**src/rtl/wb_obi_bridge_pkg.sv**
```systemverilog
// Shared types and constants for the Wishbone-to-OBI bridge.
// Latency: n/a (types and constants only).
// Backpressure: n/a.
package wb_obi_bridge_pkg;

    // Bridge control states; at most one OBI transaction is ever in flight.
    typedef enum logic [2:0] {
        S_IDLE      = 3'd0,
        S_REQ       = 3'd1,
        S_RESP      = 3'd2,
        S_ACK       = 3'd3,
        S_ERR       = 3'd4,
        S_DRAIN_GNT = 3'd5,
        S_DRAIN_RSP = 3'd6
    } state_e;

    // Default per-phase cycle budget before the Wishbone side gets an error.
    localparam int unsigned TIMEOUT_DEFAULT = 256;

endpackage

```
**src/rtl/wb_obi_timeout.sv**
```systemverilog
// Phase timeout counter: counts enabled cycles since the last clear and flags TIMEOUT-1.
// Latency: expired_o is a combinational decode of the registered count.
// Backpressure: none; the counter saturates at TIMEOUT-1 instead of wrapping.
//
// Ports:
//   clk_i      single clock
//   rst_ni     synchronous active-low reset
//   clear_i    restart the count at zero (wins over en_i)
//   en_i       count this cycle
//   expired_o  count has reached TIMEOUT-1
module wb_obi_timeout
    import wb_obi_bridge_pkg::*;
#(
    parameter int unsigned TIMEOUT = TIMEOUT_DEFAULT
) (
    input  logic clk_i,
    input  logic rst_ni,
    input  logic clear_i,
    input  logic en_i,
    output logic expired_o
);

    localparam int unsigned CNT_W = (TIMEOUT > 2) ? $clog2(TIMEOUT) : 1;
    localparam logic [CNT_W-1:0] CNT_LAST = CNT_W'(TIMEOUT - 1);

    logic [CNT_W-1:0] cnt_q;
    logic [CNT_W-1:0] cnt_d;

    always_comb begin
        cnt_d = cnt_q;
        if (clear_i) begin
            cnt_d = '0;
        end else if (en_i && (cnt_q != CNT_LAST)) begin
            cnt_d = cnt_q + CNT_W'(1);
        end
    end

    always_ff @(posedge clk_i) begin
        if (!rst_ni) begin
            cnt_q <= '0;
        end else begin
            cnt_q <= cnt_d;
        end
    end

    assign expired_o = (cnt_q == CNT_LAST);

endmodule

```
**src/rtl/wb_obi_bridge.sv**
```systemverilog
// Wishbone slave to OBI master bridge with per-phase timeout and abort draining.
// Latency: stb sampled at edge N with immediate gnt and rvalid gives wb_ack_o in cycle N+3.
// Backpressure: one transaction in flight; new Wishbone strobes wait in IDLE until the OBI side is done.
//
// Ports:
//   clk_i, rst_ni                    single clock, synchronous active-low reset
//   en                               gates acceptance of new Wishbone requests only
//   wb_cyc_i .. wb_byte_en_i         Wishbone request; wb_rdata_o/wb_ack_o/wb_err_o response
//   obi_req_o .. obi_wdata_o         OBI request (held stable until gnt); obi_gnt_i grant
//   obi_rvalid_i, obi_rdata_i        OBI response
module wb_obi_bridge
    import wb_obi_bridge_pkg::*;
#(
    parameter int unsigned       ADDR_W    = 32,
    parameter int unsigned       DATA_W    = 32,
    parameter logic [ADDR_W-1:0] ADDR_BASE = '0,
    parameter int unsigned       TIMEOUT   = TIMEOUT_DEFAULT
) (
    input  logic                clk_i,
    input  logic                rst_ni,
    input  logic                en,
    input  logic                wb_cyc_i,
    input  logic                wb_stb_i,
    input  logic [ADDR_W-1:0]   wb_addr_i,
    input  logic [DATA_W-1:0]   wb_wdata_i,
    input  logic                wb_wr_en_i,
    input  logic [DATA_W/8-1:0] wb_byte_en_i,
    output logic [DATA_W-1:0]   wb_rdata_o,
    output logic                wb_ack_o,
    output logic                wb_err_o,
    output logic                obi_req_o,
    input  logic                obi_gnt_i,
    output logic [ADDR_W-1:0]   obi_addr_o,
    output logic                obi_wr_en_o,
    output logic [DATA_W/8-1:0] obi_byte_en_o,
    output logic [DATA_W-1:0]   obi_wdata_o,
    input  logic                obi_rvalid_i,
    input  logic [DATA_W-1:0]   obi_rdata_i
);

    // Low 20 address bits come from Wishbone, the rest from ADDR_BASE.
    localparam logic [ADDR_W-1:0] LOW_MASK = {{(ADDR_W-20){1'b0}}, {20{1'b1}}};

    state_e              state_q,   state_d;
    logic [ADDR_W-1:0]   addr_q,    addr_d;
    logic [DATA_W-1:0]   wdata_q,   wdata_d;
    logic                wr_en_q,   wr_en_d;
    logic [DATA_W/8-1:0] be_q,      be_d;
    logic [DATA_W-1:0]   rdata_q,   rdata_d;
    // High in ERR when the timeout hit in REQ, i.e. the slave still owes a grant.
    logic                gnt_owed_q, gnt_owed_d;

    logic cnt_clear;
    logic cnt_en;
    logic cnt_expired;

    wb_obi_timeout #(
        .TIMEOUT (TIMEOUT)
    ) u_timeout (
        .clk_i     (clk_i),
        .rst_ni    (rst_ni),
        .clear_i   (cnt_clear),
        .en_i      (cnt_en),
        .expired_o (cnt_expired)
    );

    assign cnt_en = (state_q == S_REQ) || (state_q == S_RESP);

    always_comb begin
        state_d    = state_q;
        addr_d     = addr_q;
        wdata_d    = wdata_q;
        wr_en_d    = wr_en_q;
        be_d       = be_q;
        rdata_d    = rdata_q;
        gnt_owed_d = 1'b0;
        cnt_clear  = 1'b0;

        unique case (state_q)
            S_IDLE: begin
                if (wb_cyc_i && wb_stb_i && en) begin
                    addr_d    = (ADDR_BASE & ~LOW_MASK) | (wb_addr_i & LOW_MASK);
                    wdata_d   = wb_wdata_i;
                    wr_en_d   = wb_wr_en_i;
                    be_d      = wb_byte_en_i;
                    cnt_clear = 1'b1;
                    state_d   = S_REQ;
                end
            end
            S_REQ: begin
                gnt_owed_d = 1'b1;
                // Abort beats grant and timeout; a grant taken in the abort
                // cycle still leaves a response to be drained.
                if (!wb_cyc_i) begin
                    state_d = obi_gnt_i ? S_DRAIN_RSP : S_DRAIN_GNT;
                end else if (obi_gnt_i) begin
                    cnt_clear = 1'b1;
                    state_d   = S_RESP;
                end else if (cnt_expired) begin
                    state_d = S_ERR;
                end
            end
            S_RESP: begin
                // An rvalid coinciding with the abort completes the transfer;
                // waiting for another one would hang.
                if (!wb_cyc_i) begin
                    state_d = obi_rvalid_i ? S_IDLE : S_DRAIN_RSP;
                end else if (obi_rvalid_i) begin
                    rdata_d = obi_rdata_i;
                    state_d = S_ACK;
                end else if (cnt_expired) begin
                    state_d = S_ERR;
                end
            end
            S_ACK: begin
                state_d = S_IDLE;
            end
            S_ERR: begin
                // obi_req_o stays high here when a grant is owed, so a grant or
                // response landing in this cycle is consumed, not lost.
                if (gnt_owed_q) begin
                    state_d = obi_gnt_i ? S_DRAIN_RSP : S_DRAIN_GNT;
                end else begin
                    state_d = obi_rvalid_i ? S_IDLE : S_DRAIN_RSP;
                end
            end
            S_DRAIN_GNT: begin
                if (obi_gnt_i) begin
                    state_d = S_DRAIN_RSP;
                end
            end
            S_DRAIN_RSP: begin
                if (obi_rvalid_i) begin
                    state_d = S_IDLE;
                end
            end
            default: begin
                state_d = S_IDLE;
            end
        endcase
    end

    always_ff @(posedge clk_i) begin
        if (!rst_ni) begin
            state_q    <= S_IDLE;
            addr_q     <= '0;
            wdata_q    <= '0;
            wr_en_q    <= 1'b0;
            be_q       <= '0;
            rdata_q    <= '0;
            gnt_owed_q <= 1'b0;
        end else begin
            state_q    <= state_d;
            addr_q     <= addr_d;
            wdata_q    <= wdata_d;
            wr_en_q    <= wr_en_d;
            be_q       <= be_d;
            rdata_q    <= rdata_d;
            gnt_owed_q <= gnt_owed_d;
        end
    end

    assign obi_req_o     = (state_q == S_REQ) || (state_q == S_DRAIN_GNT) ||
                           ((state_q == S_ERR) && gnt_owed_q);
    assign obi_addr_o    = addr_q;
    assign obi_wdata_o   = wdata_q;
    assign obi_wr_en_o   = wr_en_q;
    assign obi_byte_en_o = be_q;
    assign wb_rdata_o    = rdata_q;
    assign wb_ack_o      = (state_q == S_ACK);
    assign wb_err_o      = (state_q == S_ERR);

endmodule

```
**config.mk**
```make
export PLATFORM = ihp-sg13g2
export DESIGN_NAME = wb_obi_bridge
export DESIGN_NICKNAME = d
export VERILOG_FILES = /design/src/rtl/wb_obi_bridge_pkg.sv /design/src/rtl/wb_obi_timeout.sv /design/src/rtl/wb_obi_bridge.sv
export SDC_FILE = /design/constraint.sdc
export NUM_CORES = 1
export LEC_CHECK = 0
export ABC_AREA = 1
export BUFFER_PORTS_ARGS = -buffer_cell sg13g2_buf_2
export CORE_MARGIN = 25
export CORE_UTILIZATION = 45
export CTS_BUF_LIST = sg13g2_buf_4
export DETAILED_ROUTE_END_ITERATION = 16
export PLACE_DENSITY = 0.75
export SYNTH_ARGS = -nofsm -noshare
export SYNTH_HDL_FRONTEND = slang
export SYNTH_HIERARCHICAL = 1
export SYNTH_SLANG_ARGS = --single-unit
```
**constraint.sdc**
```tcl
create_clock -name clk_i -period 1.9 [get_ports clk_i]
set_input_delay 0.19 -clock clk_i [delete_from_list [all_inputs] [get_ports clk_i]]
set_output_delay 0.19 -clock clk_i [all_outputs]
set_load 0.02 [all_outputs]
```
==> Word level (Yosys, flattened, before mapping) <==
Cells that the tools add are included.
{ "totals": {"regBits": 101, "output_inout_bits": 104} }
{ "op_classes": {"bitwise_logic": 1, "n_eq_ne": 11, "n_mux": 17, "n_reduce_logical": 12, "add_sub_neg": 1} }
{ "op_table": {"columns": ["operator", "count"], "rows": [
  ["$mux W3", 10],
  ["$pmux W3 S6", 1],
  ["$eq A3 B3 Y1 const B", 3],
  ["$add A8 B1 Y8 const B", 1],
  ["$eq A8 B8 Y1 const B", 1],
  ["$ne A8 B8 Y1 const B", 1],
  ["$eq A3 B2 Y1 const B", 2],
  ["$ne A2 B2 Y1 const B", 3],
  ["$reduce_and A3 Y1", 2],
  ["$logic_and A1 B1 Y1", 4],
  ["$mux W1", 4],
  ["$eq A3 B1 Y1 const B", 1],
  ["$logic_not A3 Y1", 1],
  ["$logic_or A1 B1 Y1", 3],
  ["$mux W2", 1],
  ["$pmux W1 S2", 1],
  ["$reduce_and A2 Y1", 1],
  ["$reduce_or A2 Y1", 1],
  ["$not A1 Y1", 1]
]} }

==> Longest topological paths before layout <==
Gate-level depths: netlist of the first run.
{ "logic_depth": {"ltp_word": 5, "ltp_mapped": 10, "depth_no_buf": 10} }

==> Cells and area by module <==
Netlist of the first run, hierarchy kept.
{ "by_module_without_submodules": {"columns": ["mod", "cells_per_inst", "seq_area_each_um2", "n_inst", "area_per_inst_um2"], "rows": [
  ["wb_obi_bridge", 470, 4556.0, 1, 7852.7],
  ["wb_obi_timeout", 58, 391.9, 1, 802.0]
]} }

==> Worst setup path before layout of the first run <==
OpenSTA, ideal clock, no wires.
{ "synth_path": {"path_type": "register -> register", "from": "register u_timeout/cnt_q[2] (netlist name)", "to": "register rdata_q[13], in the netlist wb_rdata_o[13]", "path_stages_with_launch": 11, "path_slack_ns": 0.611, "synth_period_minus_slack_ns": 1.289, "setup_time_ns": 0.124, "required_ns": 1.776, "t_arrival_ns": 1.165, "cell_sequence": "dfrbpq_1 nand2_1 nor2_2 nand4_1 inv_1 o21ai_1 nand3_1 buf_4 buf_8 o21ai_1 a21oi_1"} }
{ "synth_rtl": {"columns": ["element", "line_no", "rtl"], "rows": [
  ["end signal: assignment", "wb_obi_bridge.sv:158", "rdata_q <= rdata_d;"],
  ["end: declaration", "wb_obi_bridge.sv:49", "logic [DATA_W-1:0] rdata_q, rdata_d;"]
]} }

==> summary.md, run 1 <==
| Metric | Value |
|---|---|
| Final Cycle Share | `77.6%` |
| First-pass DRT Iterations | `4` |
| Compound-Gate Fraction of Synth Area | `21.6%` |
| Violated checks | `max-fanout violations` |
| Mapped Cells | `528` |
| CP Buf/Inv Count | `3` |
| Core area | `18,800 um2` |
| RSZ-0062 raised after global routing | `false` |
| VDD IR max | `3.53 mV` |
| Worst path most repeated cell | `o21ai_1` |
| Post-CTS Resized | `0` |
| Routability Congestion | `0.593` |
| CTS tree | `done` |
| Clock power frac | `15.7%` |
| Family with the most delay on the worst path | `simple AND/OR/NAND/NOR gates` |
| Yosys cell types | `25` |
| Clk slew on worst S/H paths | `50 ps` |
| Antenna-violating nets left | `0` |
| Worst path required time | `2080 ps` |
| Placed inst area | `11,000 um2` |
| Hold-fix buffers, CTS | `0` |
| Leak | `0.517 uW` |
| Post-DP HPWL | `17,200 um` |
| Slowest cell delay on critical path | `320 ps` |
| Clock Sinks | `101` |
| Crit-path cells | `nand2_1 > nor2_2 > nand4_1 > inv_1 > o21ai_1 > nand3_1 > buf_8 > buf_2 > o21ai_1 > a21oi_1` |
| Worst path depth | `10` |
| Fin crit period | `1480 ps` |
| Post-CTS Setup Repair Bufs | `0` |
| YS warnings | `4` |
| Nets | `962` |
| WL final | `20,300 um` |
| Total CTS buffers | `17` |
| Die height | `189 um` |
| FF-to-FF Start | `u_timeout/cnt_q[0]` |
| Slew Limit Fails | `0` |
| Skew-Pair Late Insertion Delay | `290 ps` |
| Rows | `36` |
| GR Overflow Total | `0` |
| Vias in the first global route | `4,345` |
| Flop2flop setup slack | `420 ps` |
| Hold WC Path Type | `in2reg` |
| Largest net degree at the start of global routing | `17` |
| Post-synthesis mux area share | `0%` |
| Final hold vios | `0` |
| Starting Density | `46.0%` |
| Slowest cell on crit path | `nand3_1` |
| Die Area | `35,600 um2` |
| Fillers | `1,050` |
| Mapped Area | `8650 um2` |
| Switching Share | `23.4%` |
| Critical path launch point | `u_timeout/cnt_q[0]` |
| Outcome | `finished with violations` |
| Tap Cells | `0` |
| Max_cap viols | `0` |
| Fin Setup TNS | `0 ps` |
| Post-layout util | `60.2%` |
| Largest family of logic cells by synthesized area | `compound AO/OA/AOI/OAI gates` |
| DRT iter0 DRCs | `173` |
| Logic pwr share | `19.5%` |
| Tot GR Track Use | `7.58%` |
| CTS Root Cell | `buf_4` |
| Drt drc | `0` |
| Critical path launch point type | `flip-flop` |
| Avg WL per Cell | `23.5 um` |
| Post-synthesis register bit count | `101` |
| Seq/Total Area, Yosys | `57.2%` |
| Critical Path End Type | `flip-flop` |
| Global-route wire length before repair | `30,400 um` |
| # diodes | `0` |
| Share of layout cells above drive strength 1 | `27.1%` |
| Initial antenna violation count | `0` |
| Reg2Reg Depth | `10` |
| Clk buf depth | `2` |
| PwrDens | `456 nW/um2` |
| Area grow syn2layout | `30.9%` |
| Vias/cell | `4.79` |
| Post-synthesis simple-gate area fraction | `7.53%` |
| Internal cell power | `3950 uW` |
| Final worst slack | `425 ps` |
| Syn avg cell area | `16.4 um2` |
| Rel. slew slack | `86.0%` |
| DP Worst Slack | `429 ps` |
| # setup viols final | `0` |
| WS Path Type | `reg2reg` |
| Critical Path Sink | `wb_rdata_o[8]` |
| Xor/xnor cell area share of the yosys netlist | `0.503%` |
| H-tree depth | `4` |
| Worst-margin pin slew | `350 ps` |
| Sw Pwr | `1210 uW` |
| Vias | `4,137` |
| Layout Cell Area excl Fill | `11,300 um2` |
| Critical Path AT | `1650 ps` |
| CP Max Fanout | `8` |
| PortBufs | `187` |
| Sequential cell fraction of total power | `64.8%` |
| Max Fclk | `0.678 GHz` |
| R2r endpoint | `wb_rdata_o[8]` |
| Die width | `189 um` |
| Max-fanout violation count | `1` |
| IO Count | `212` |
| Max Clock Skew | `6.15 ps` |
==> per-layer routing <==
layer   routed length (um)  GRT usage [%]  vias to the layer above
Metal1                   -              -                     2312
Metal4                 171              0                        0
Metal3                9370           12.5                       49
Metal2               10800           18.5                     1776
Metal5                   0              0                        -
==> final cells by class <==
class | count | area (um2) | share of cell area [%]
repair buffers | 240 | 2100 | 18.5
clock inverters | 11 | 59.9 | 0.529
flip-flops and latches | 101 | 4950 | 43.7
tie cells | 113 | 820 | 7.24
clock buffers | 17 | 247 | 2.18
multi-input cells | 274 | 2570 | 22.7
inverters | 107 | 586 | 5.17
==> cells in the mapped netlist (all sizes together) <==
library cell | count | area share [%]
nor2 | 12 | 1.1
nand2 | 30 | 2.6
a21oi | 98 | 11
xnor2 | 2 | 0.34
o21ai | 97 | 10
nor3 | 8 | 1.1
tiehi | 2 | 0.17
nor2b | 5 | 0.52
nand4 | 1 | 0.13
inv | 107 | 6.8
tielo | 1 | 0.084
buf | 43 | 6.1
xor2 | 1 | 0.17
nand3b | 1 | 0.15
nand3 | 12 | 1.3
dfrbpq | 101 | 57
nand2b | 7 | 0.73
==> sequential cells by signal, indices dropped and copies added, names as in the netlist <==
name and count:
obi_wdata_o 32, u_timeout/cnt_q 8, wb_rdata_o 32, state_q 3, obi_byte_en_o 4, obi_addr_o 20
obi_wr_en_o 1, gnt_owed_q 1
==> worst min path at each step <==
stage                                  start                  to  depth (start not counted)
after floorplan           u_timeout/cnt_q[5]  u_timeout/cnt_q[5]                          2
after global placement        wb_rdata_o[15]      wb_rdata_o[15]                          2
after detailed placement      obi_addr_o[13]      obi_addr_o[13]                          2
after CTS                     obi_rdata_i[3]       wb_rdata_o[3]                          3
after global routing         obi_rdata_i[15]      wb_rdata_o[15]                          3
final                          wb_addr_i[14]      obi_addr_o[14]                          3
==> power by group through the flow <==
stage	Clock [uW]	Combinational [uW]	Sequential, uW
global route	925	1120	3360
finish	810	1010	3340
floorplan	0	527	3500
global placement	0	979	3380
detailed placement	0	1010	3390
CTS	846	1010	3340
==> logic make-up (layout without fill, tap and decap cells) <==
family,Yosys count,in the layout
AO/OA/AOI/OAI,195,195
buffers and inverters,150,375
flip-flops,101,101
AND/OR/NAND/NOR,76,76
other,3,113
XOR/XNOR,3,3
==> placed cells by master (no fill, tap or decap) <==
cell type,Yosys,layout
buf_2,1,189
inv_1,105,116
dfrbpq_1,101,101
tiehi,2,101
o21ai_1,97,97
a21oi_1,79,79
buf_1,22,50
nand2_1,29,29
a21oi_2,19,19
buf_4,12,17
nand3_1,12,12
tielo,1,12
nor2_1,10,10
nand2b_1,7,7
nor3_1,5,5
nor2b_1,5,5
nor3_2,3,3
inv_2,2,2
nor2_2,2,2
xnor2_1,2,2
nand3b_1,1,1
buf_8,8,1
nand4_1,1,1
nand2_2,1,1
xor2_1,1,1
==> worst reg2reg max path: stages (launching register included) <==
cell	delay, ps
dfrbpq_1	220
nand2_1	60
nor2_2	50
nand4_1	50
inv_1	90
o21ai_1	110
nand3_1	320
buf_8	180
buf_2	120
o21ai_1	120
a21oi_1	50
==> metrics by stage <==
step           total power [uW]  std cells  hold slack (ps)
2_1_floorplan              4020        638              278
3_3_place_gp               4360        835              274
3_5_place_dp               4400        835              277
4_1_cts                    5200        863             71.8
5_1_grt                    5400        863             58.5
6_report                   5160        863             92.9
Power figures use the tool's default switching activity.
==> inputs of run 2 (changes only) <==
==> constraint.sdc (replaced) <==
create_clock -name clk_i -period 1.5 [get_ports clk_i]
set_input_delay 0.15 -clock clk_i [delete_from_list [all_inputs] [get_ports clk_i]]
set_output_delay 0.15 -clock clk_i [all_outputs]
set_load 0.02 [all_outputs]
==> run 2 against run 1 <==
Against the previous run:
- the run still ends with max-fanout violations unresolved
- wire length is 0.40% lower
- maximum frequency is 6.3% higher
- utilization is 0.14 points higher
- count of clock-buffer cells in the layout stayed put
- setup slack worse by 310 ps
- largest cell class unchanged
- global-route usage hardly changed
- critical path depth stayed put
- clock power is 27% higher
- final cell count is 0.12% higher
==> summary.md, run 2 (synthesis gave the netlist of run 1 again) <==
| Metric | Value |
|---|---|
| Critical Path End Type | `flip-flop` |
| Critical Path AT | `1560 ps (-90 ps)` |
| Vias in the first global route | `4,353 (+0.18%)` |
| Hold WC Path Type | `in2reg` |
| Max Clock Skew | `6.88 ps (+0.732 ps)` |
| Worst path required time | `1670 ps (-410 ps)` |
| IO Count | `212 (unchanged)` |
| Area grow syn2layout | `31.2%` |
| Tap Cells | `0 (unchanged)` |
| WS Path Type | `reg2reg` |
| DRT iter0 DRCs | `176 (+1.7%)` |
| CP Max Fanout | `8 (unchanged)` |
| Total CTS buffers | `17 (unchanged)` |
| PwrDens | `576 nW/um2 (+26%)` |
| PortBufs | `187 (unchanged)` |
| Avg WL per Cell | `23.4 um (-0.52%)` |
| Fin Setup TNS | `0 ps (unchanged)` |
| Most frequent cells in the layout | `199 x buf_2, 116 x inv_1, 101 x tiehi, 99 x dfrbpq_1, 97 x o21ai_1` |
| GR Overflow Total | `0 (unchanged)` |
| Max Fclk | `0.721 GHz (+6.3%)` |
| RSZ-0062 raised after global routing | `false` |
| # setup viols final | `0 (unchanged)` |
| CTS Root Cell | `buf_4` |
| Final hold slack | `50.8 ps (-42.1 ps)` |
| # diodes | `0 (unchanged)` |
| Die Area | `35,600 um2 (unchanged)` |
| H-tree depth | `4 (unchanged)` |
| Fin crit period | `1390 ps (-87.7 ps)` |
| Flop2flop setup slack | `110 ps (-310 ps)` |
| Initial antenna violation count | `0 (unchanged)` |
| CTS tree | `done` |
| Global-route wire length before repair | `30,200 um (-0.47%)` |
| Largest net degree at the start of global routing | `17 (unchanged)` |
| Outcome | `finished with violations` |
| VDD IR max | `7.47 mV (+110%)` |
| Die width | `189 um (unchanged)` |
| Routability Congestion | `0.600 (+1.2%)` |
| Clock Sinks | `101 (unchanged)` |
| Rel. slew slack | `91.0% (+4.9 points)` |
| Drt drc | `0 (unchanged)` |
| Clk buf depth | `2 (unchanged)` |
| Placed instance count | `835 (unchanged)` |
| Worst-margin pin slew | `226 ps (-124 ps)` |
| Final hold vios | `0 (unchanged)` |
| Max_cap viols | `0 (unchanged)` |
| Clk slew on worst S/H paths | `50 ps (about the same)` |
| Total power | `6550 uW (+27%)` |
| Leak | `0.520 uW (+0.60%)` |
| Vias | `4,174 (+0.89%)` |
| Violated checks | `max-fanout violations` |
| Slew Limit Fails | `0 (unchanged)` |
| Vias/cell | `4.83 (+0.78%)` |
| Starting Density | `46.0% (unchanged)` |
| Placed inst area | `11,000 um2 (unchanged)` |
| Core area | `18,800 um2 (unchanged)` |
| Critical path launch point type | `flip-flop` |
| Die height | `189 um (unchanged)` |
| Antenna-violating nets left | `0 (unchanged)` |
| Final Cycle Share | `92.5% (+15 points)` |
| Non-filler cells, final | `864 (+0.12%)` |
| Post-DP HPWL | `17,100 um (-0.70%)` |
| Nets | `963 (+0.10%)` |
| Rows | `36 (unchanged)` |
| Share of layout cells above drive strength 1 | `28.6% (+1.5 points)` |
| WL final | `20,200 um (-0.40%)` |
| Layout Cell Area excl Fill | `11,400 um2 (+0.24%)` |
| Tot GR Track Use | `7.57% (-0.011 points)` |
| Hold-fix buffers, CTS | `0 (unchanged)` |
| Max-fanout violation count | `1 (unchanged)` |
| First-pass DRT Iterations | `5 (+1)` |
| Skew-Pair Late Insertion Delay | `300 ps (about the same)` |
| Commonest non-fill, non-tap cell in the layout | `buf_2` |
[run 2: cell types whose count changed in the layout (fill, tap and decap cells not counted), sizes merged]
cell	previous run	this run
buf	257	258
[run 2: where the power goes]
group | internal, uW | switching, uW
Combinational | 473 | 808
Sequential | 4100 | 136
Clock | 437 | 591
[run 2: worst paths after layout]
| kind | startpoint | to | cells past startpoint |
|---|---|---|---|
| hold / removal | wb_wdata_i[23] | obi_wdata_o[23] | 3 |
| setup reg to reg | u_timeout/cnt_q[1] | wb_rdata_o[2] | 10 |
| hold reg to reg | obi_wdata_o[8] | obi_wdata_o[8] | 2 |
| setup / recovery | u_timeout/cnt_q[1] | wb_rdata_o[2] | 10 |
[run 2: worst max-delay path: stages, from the launching register on]
cell	delay, ps
dfrbpq_1	220
nand2_1	80
nor2_2	100
nand4_1	160
inv_1	90
o21ai_1	80
nand3_1	100
buf_4	150
buf_2	130
o21ai_1	80
a21oi_1	80
[run 2: through the flow]
stage,worst slack (ps),utilization (%)
final,113,60.4
after global routing,5.27,60.4
after CTS,66.0,60.2
after detailed placement,90.2,58.6
after global placement,175,58.6
after floorplan,211,-
[run 2: layer usage]
layer   GRT usage (%)  vias up  wire length (um)
Metal5              0        -                 0
Metal4              0        0               132
Metal3           12.5       30              9400
Metal2           18.4     1833             10700
Metal1              -     2311                 -
[run 2: repair_timing]
item / CTS / global route
gates resized for setup: 0 / 9
setup buffers: 0 / 1
endpoints found under the hold margin: 0 / 0
setup endpoints to repair: 0 / 22
[run 2: layout make-up]
cell class / count / area, um2
Clock inverter: 11 / 59.9
Clock buffer: 17 / 247
Multi-Input combinational cell: 274 / 2570
Timing Repair Buffer: 241 / 2120
Fill cell: 1035 / 7460
Tie cell: 113 / 820
Inverter: 107 / 586
Sequential cell: 101 / 4950
==> inputs of run 3 (changes only) <==
--- a/config.mk
+++ b/config.mk
@@ -11,7 +11,7 @@
 export CORE_UTILIZATION = 45
 export CTS_BUF_LIST = sg13g2_buf_4
 export DETAILED_ROUTE_END_ITERATION = 16
-export PLACE_DENSITY = 0.75
+export PLACE_DENSITY = 0.87
 export SYNTH_ARGS = -nofsm -noshare
 export SYNTH_HDL_FRONTEND = slang
 export SYNTH_HIERARCHICAL = 1
==> run 3 against run 2 <==
Against the previous run:
- first-iteration DRC count is 18% higher
- clock skew is 4.3 ps higher
- sequential power is essentially flat
- highest routed layer unchanged
- the run still ends with max-fanout violations unresolved
- worst hold slack better by 8.4 ps
- combinational power is essentially flat
- wire length grew 0.51%
- final area is 0.43% higher
- utilization up 0.26 points
- clock power about the same
- critical path depth increased by 1
==> summary.md, run 3 (synthesis gave the netlist of run 1 again) <==
| Metric | Value |
|---|---|
| IO Count | `212 (unchanged)` |
| Critical Path End Type | `flip-flop` |
| # diodes | `0 (unchanged)` |
| CP Buf/Inv Count | `4 (+1)` |
| Vias in the first global route | `4,255 (-2.3%)` |
| CTS Root Cell | `buf_4` |
| Non-filler cells, final | `870 (+0.69%)` |
| Worst path required time | `1670 ps (about the same)` |
| Rows | `36 (unchanged)` |
| R2r endpoint | `wb_rdata_o[1]` |
| CTS tree | `done` |
| Critical path launch point | `u_timeout/cnt_q[3]` |
| Critical path launch point type | `flip-flop` |
| Rel. slew slack | `91.5% (+0.56 points)` |
| Placed instance count | `836 (+0.12%)` |
| Layout Cell Area excl Fill | `11,400 um2 (+0.43%)` |
| Family with the most delay on the worst path | `simple AND/OR/NAND/NOR gates` |
| H-tree depth | `4 (unchanged)` |
| Tot GR Track Use | `7.42% (-0.15 points)` |
| CP Max Fanout | `7 (-1)` |
| Placed inst area | `11,000 um2 (about the same)` |
| Max_cap viols | `0 (unchanged)` |
| Worst-margin pin slew | `212 ps (-14.0 ps)` |
| Drt drc | `0 (unchanged)` |
| Gr busiest metal | `Metal2` |
| PortBufs | `187 (unchanged)` |
| Most frequent cells in the layout | `196 x buf_2, 115 x inv_1, 101 x tiehi, 98 x dfrbpq_1, 97 x o21ai_1` |
| Vias/cell | `4.80 (-0.55%)` |
| Metal2 usage | `18.7% (+0.34 points)` |
| Post-DP HPWL | `17,000 um (about the same)` |
| Tap Cells | `0 (unchanged)` |
| Clk slew on worst S/H paths | `50 ps (about the same)` |
| Global-route wire length before repair | `29,700 um (-1.8%)` |
| Die width | `189 um (unchanged)` |
| Total power | `6550 uW (+0.10%)` |
| Leak | `0.519 uW (-0.23%)` |
| Hold WC Path Type | `in2reg` |
| GR Overflow Total | `0 (unchanged)` |
| Worst path depth | `11 (+1)` |
| Vias | `4,180 (+0.14%)` |
| Area grow syn2layout | `31.8%` |
| Nets | `969 (+0.62%)` |
| FF-to-FF Start | `u_timeout/cnt_q[3]` |
| Die height | `189 um (unchanged)` |
| Total CTS buffers | `17 (unchanged)` |
| Slowest cell on crit path | `dfrbpq_1` |
| DP Worst Slack | `79.3 ps (-10.9 ps)` |
| Skew-Pair Late Insertion Delay | `290 ps (about the same)` |
| Critical Path Sink | `wb_rdata_o[1]` |
| DRT iter0 DRCs | `207 (+18%)` |
| # setup viols final | `0 (unchanged)` |
| Die Area | `35,600 um2 (unchanged)` |
| Slew Limit Fails | `0 (unchanged)` |
| Antenna-violating nets left | `0 (unchanged)` |
| Fin Setup TNS | `0 ps (unchanged)` |
| VDD IR max | `8.03 mV (+7.5%)` |
| WL final | `20,300 um (+0.51%)` |
| GR Util Metal3 | `11.8% (-0.78 points)` |
| Flop2flop setup slack | `140 ps (+30 ps)` |
| Final worst slack | `144 ps (+31.1 ps)` |
| Critical Path AT | `1520 ps (-40 ps)` |
| WS Path Type | `reg2reg` |
| Fin crit period | `1360 ps (-31.1 ps)` |
| Clk buf depth | `2 (unchanged)` |
| First-pass DRT Iterations | `4 (-1)` |
| Initial antenna violation count | `0 (unchanged)` |
| Clock Sinks | `101 (unchanged)` |
| Reg2Reg Depth | `11 (+1)` |
| Slowest cell delay on critical path | `220 ps (about the same)` |
| Max Clock Skew | `11.2 ps (+4.28 ps)` |
| Routability Congestion | `0.585 (-2.5%)` |
| Violated checks | `max-fanout violations` |
| Final Cycle Share | `90.4% (-2.1 points)` |
| Share of layout cells above drive strength 1 | `28.4% (-0.20 points)` |
| PwrDens | `575 nW/um2 (-0.33%)` |
| GR Util Metal4 | `0% (unchanged)` |
| Outcome | `finished with violations` |
| Core area | `18,800 um2 (unchanged)` |
| Final hold vios | `0 (unchanged)` |
| Crit-path cells | `nand2_1 > nor2_2 > nand4_1 > inv_2 > o21ai_1 > nand3_1 > buf_2 > buf_1 > buf_1 > o21ai_1 > a21oi_1` |
| Avg WL per Cell | `23.4 um (-0.18%)` |
| Largest net degree at the start of global routing | `17 (unchanged)` |
| Starting Density | `46.0% (unchanged)` |
| Commonest non-fill, non-tap cell in the layout | `buf_2` |
| Max-fanout violation count | `1 (unchanged)` |
| Max Fclk | `0.737 GHz (+2.3%)` |
## run 3: what timing repair did
action,4_1_cts,5_1_grt
endpoints found under the setup margin,0,29
hold endpoints to repair,0,0
setup buffers,0,6
hold buffers,0,0
gates resized for setup,0,12
## run 3: power breakdown
| group | internal, uW | switching [uW] | total (uW) |
|---|---|---|---|
| sequential | 4100 | 134 | 4240 |
| clock | 437 | 588 | 1030 |
| combinational | 479 | 810 | 1290 |
## run 3: through the flow
stage | hold WS (ps) | util [%]
after floorplan | 278 | -
after global placement | 275 | 58.6
after detailed placement | 277 | 58.6
after CTS | 36.2 | 60.2
after global routing | 12.6 | 60.6
final | 59.2 | 60.6
## run 3: cell type report
cell class | instances | area (um2)
clock buffer | 17 | 247
fill | 1023 | 7410
inverter | 107 | 588
timing repair buffer | 247 | 2170
sequential | 101 | 4950
tie | 113 | 820
clock inverter | 11 | 59.9
multi-input combinational | 274 | 2570
## run 3: per-layer routing
| layer | vias up | wire length, um | part of all wire [%] |
|---|---|---|---|
| Metal5 | - | 0 | 0 |
| Metal4 | 0 | 397 | 2.0 |
| Metal1 | 2324 | - | - |
| Metal3 | 72 | 8960 | 44 |
| Metal2 | 1784 | 11000 | 54 |
## run 3: worst min-delay path by stage
stage	to	slack (ps)	from	cells past startpoint
finish	wb_rdata_o[10]	60	obi_rdata_i[10]	3
global route	obi_addr_o[10]	10	wb_addr_i[10]	3
CTS	wb_rdata_o[10]	40	obi_rdata_i[10]	3
detailed placement	obi_wdata_o[23]	280	obi_wdata_o[23]	2
global placement	obi_addr_o[10]	270	obi_addr_o[10]	2
floorplan	u_timeout/cnt_q[5]	280	u_timeout/cnt_q[5]	2
## run 3: worst min-delay path: stages
cell,delay (ps)
buf_2,60
o21ai_1,80
a21oi_1,30
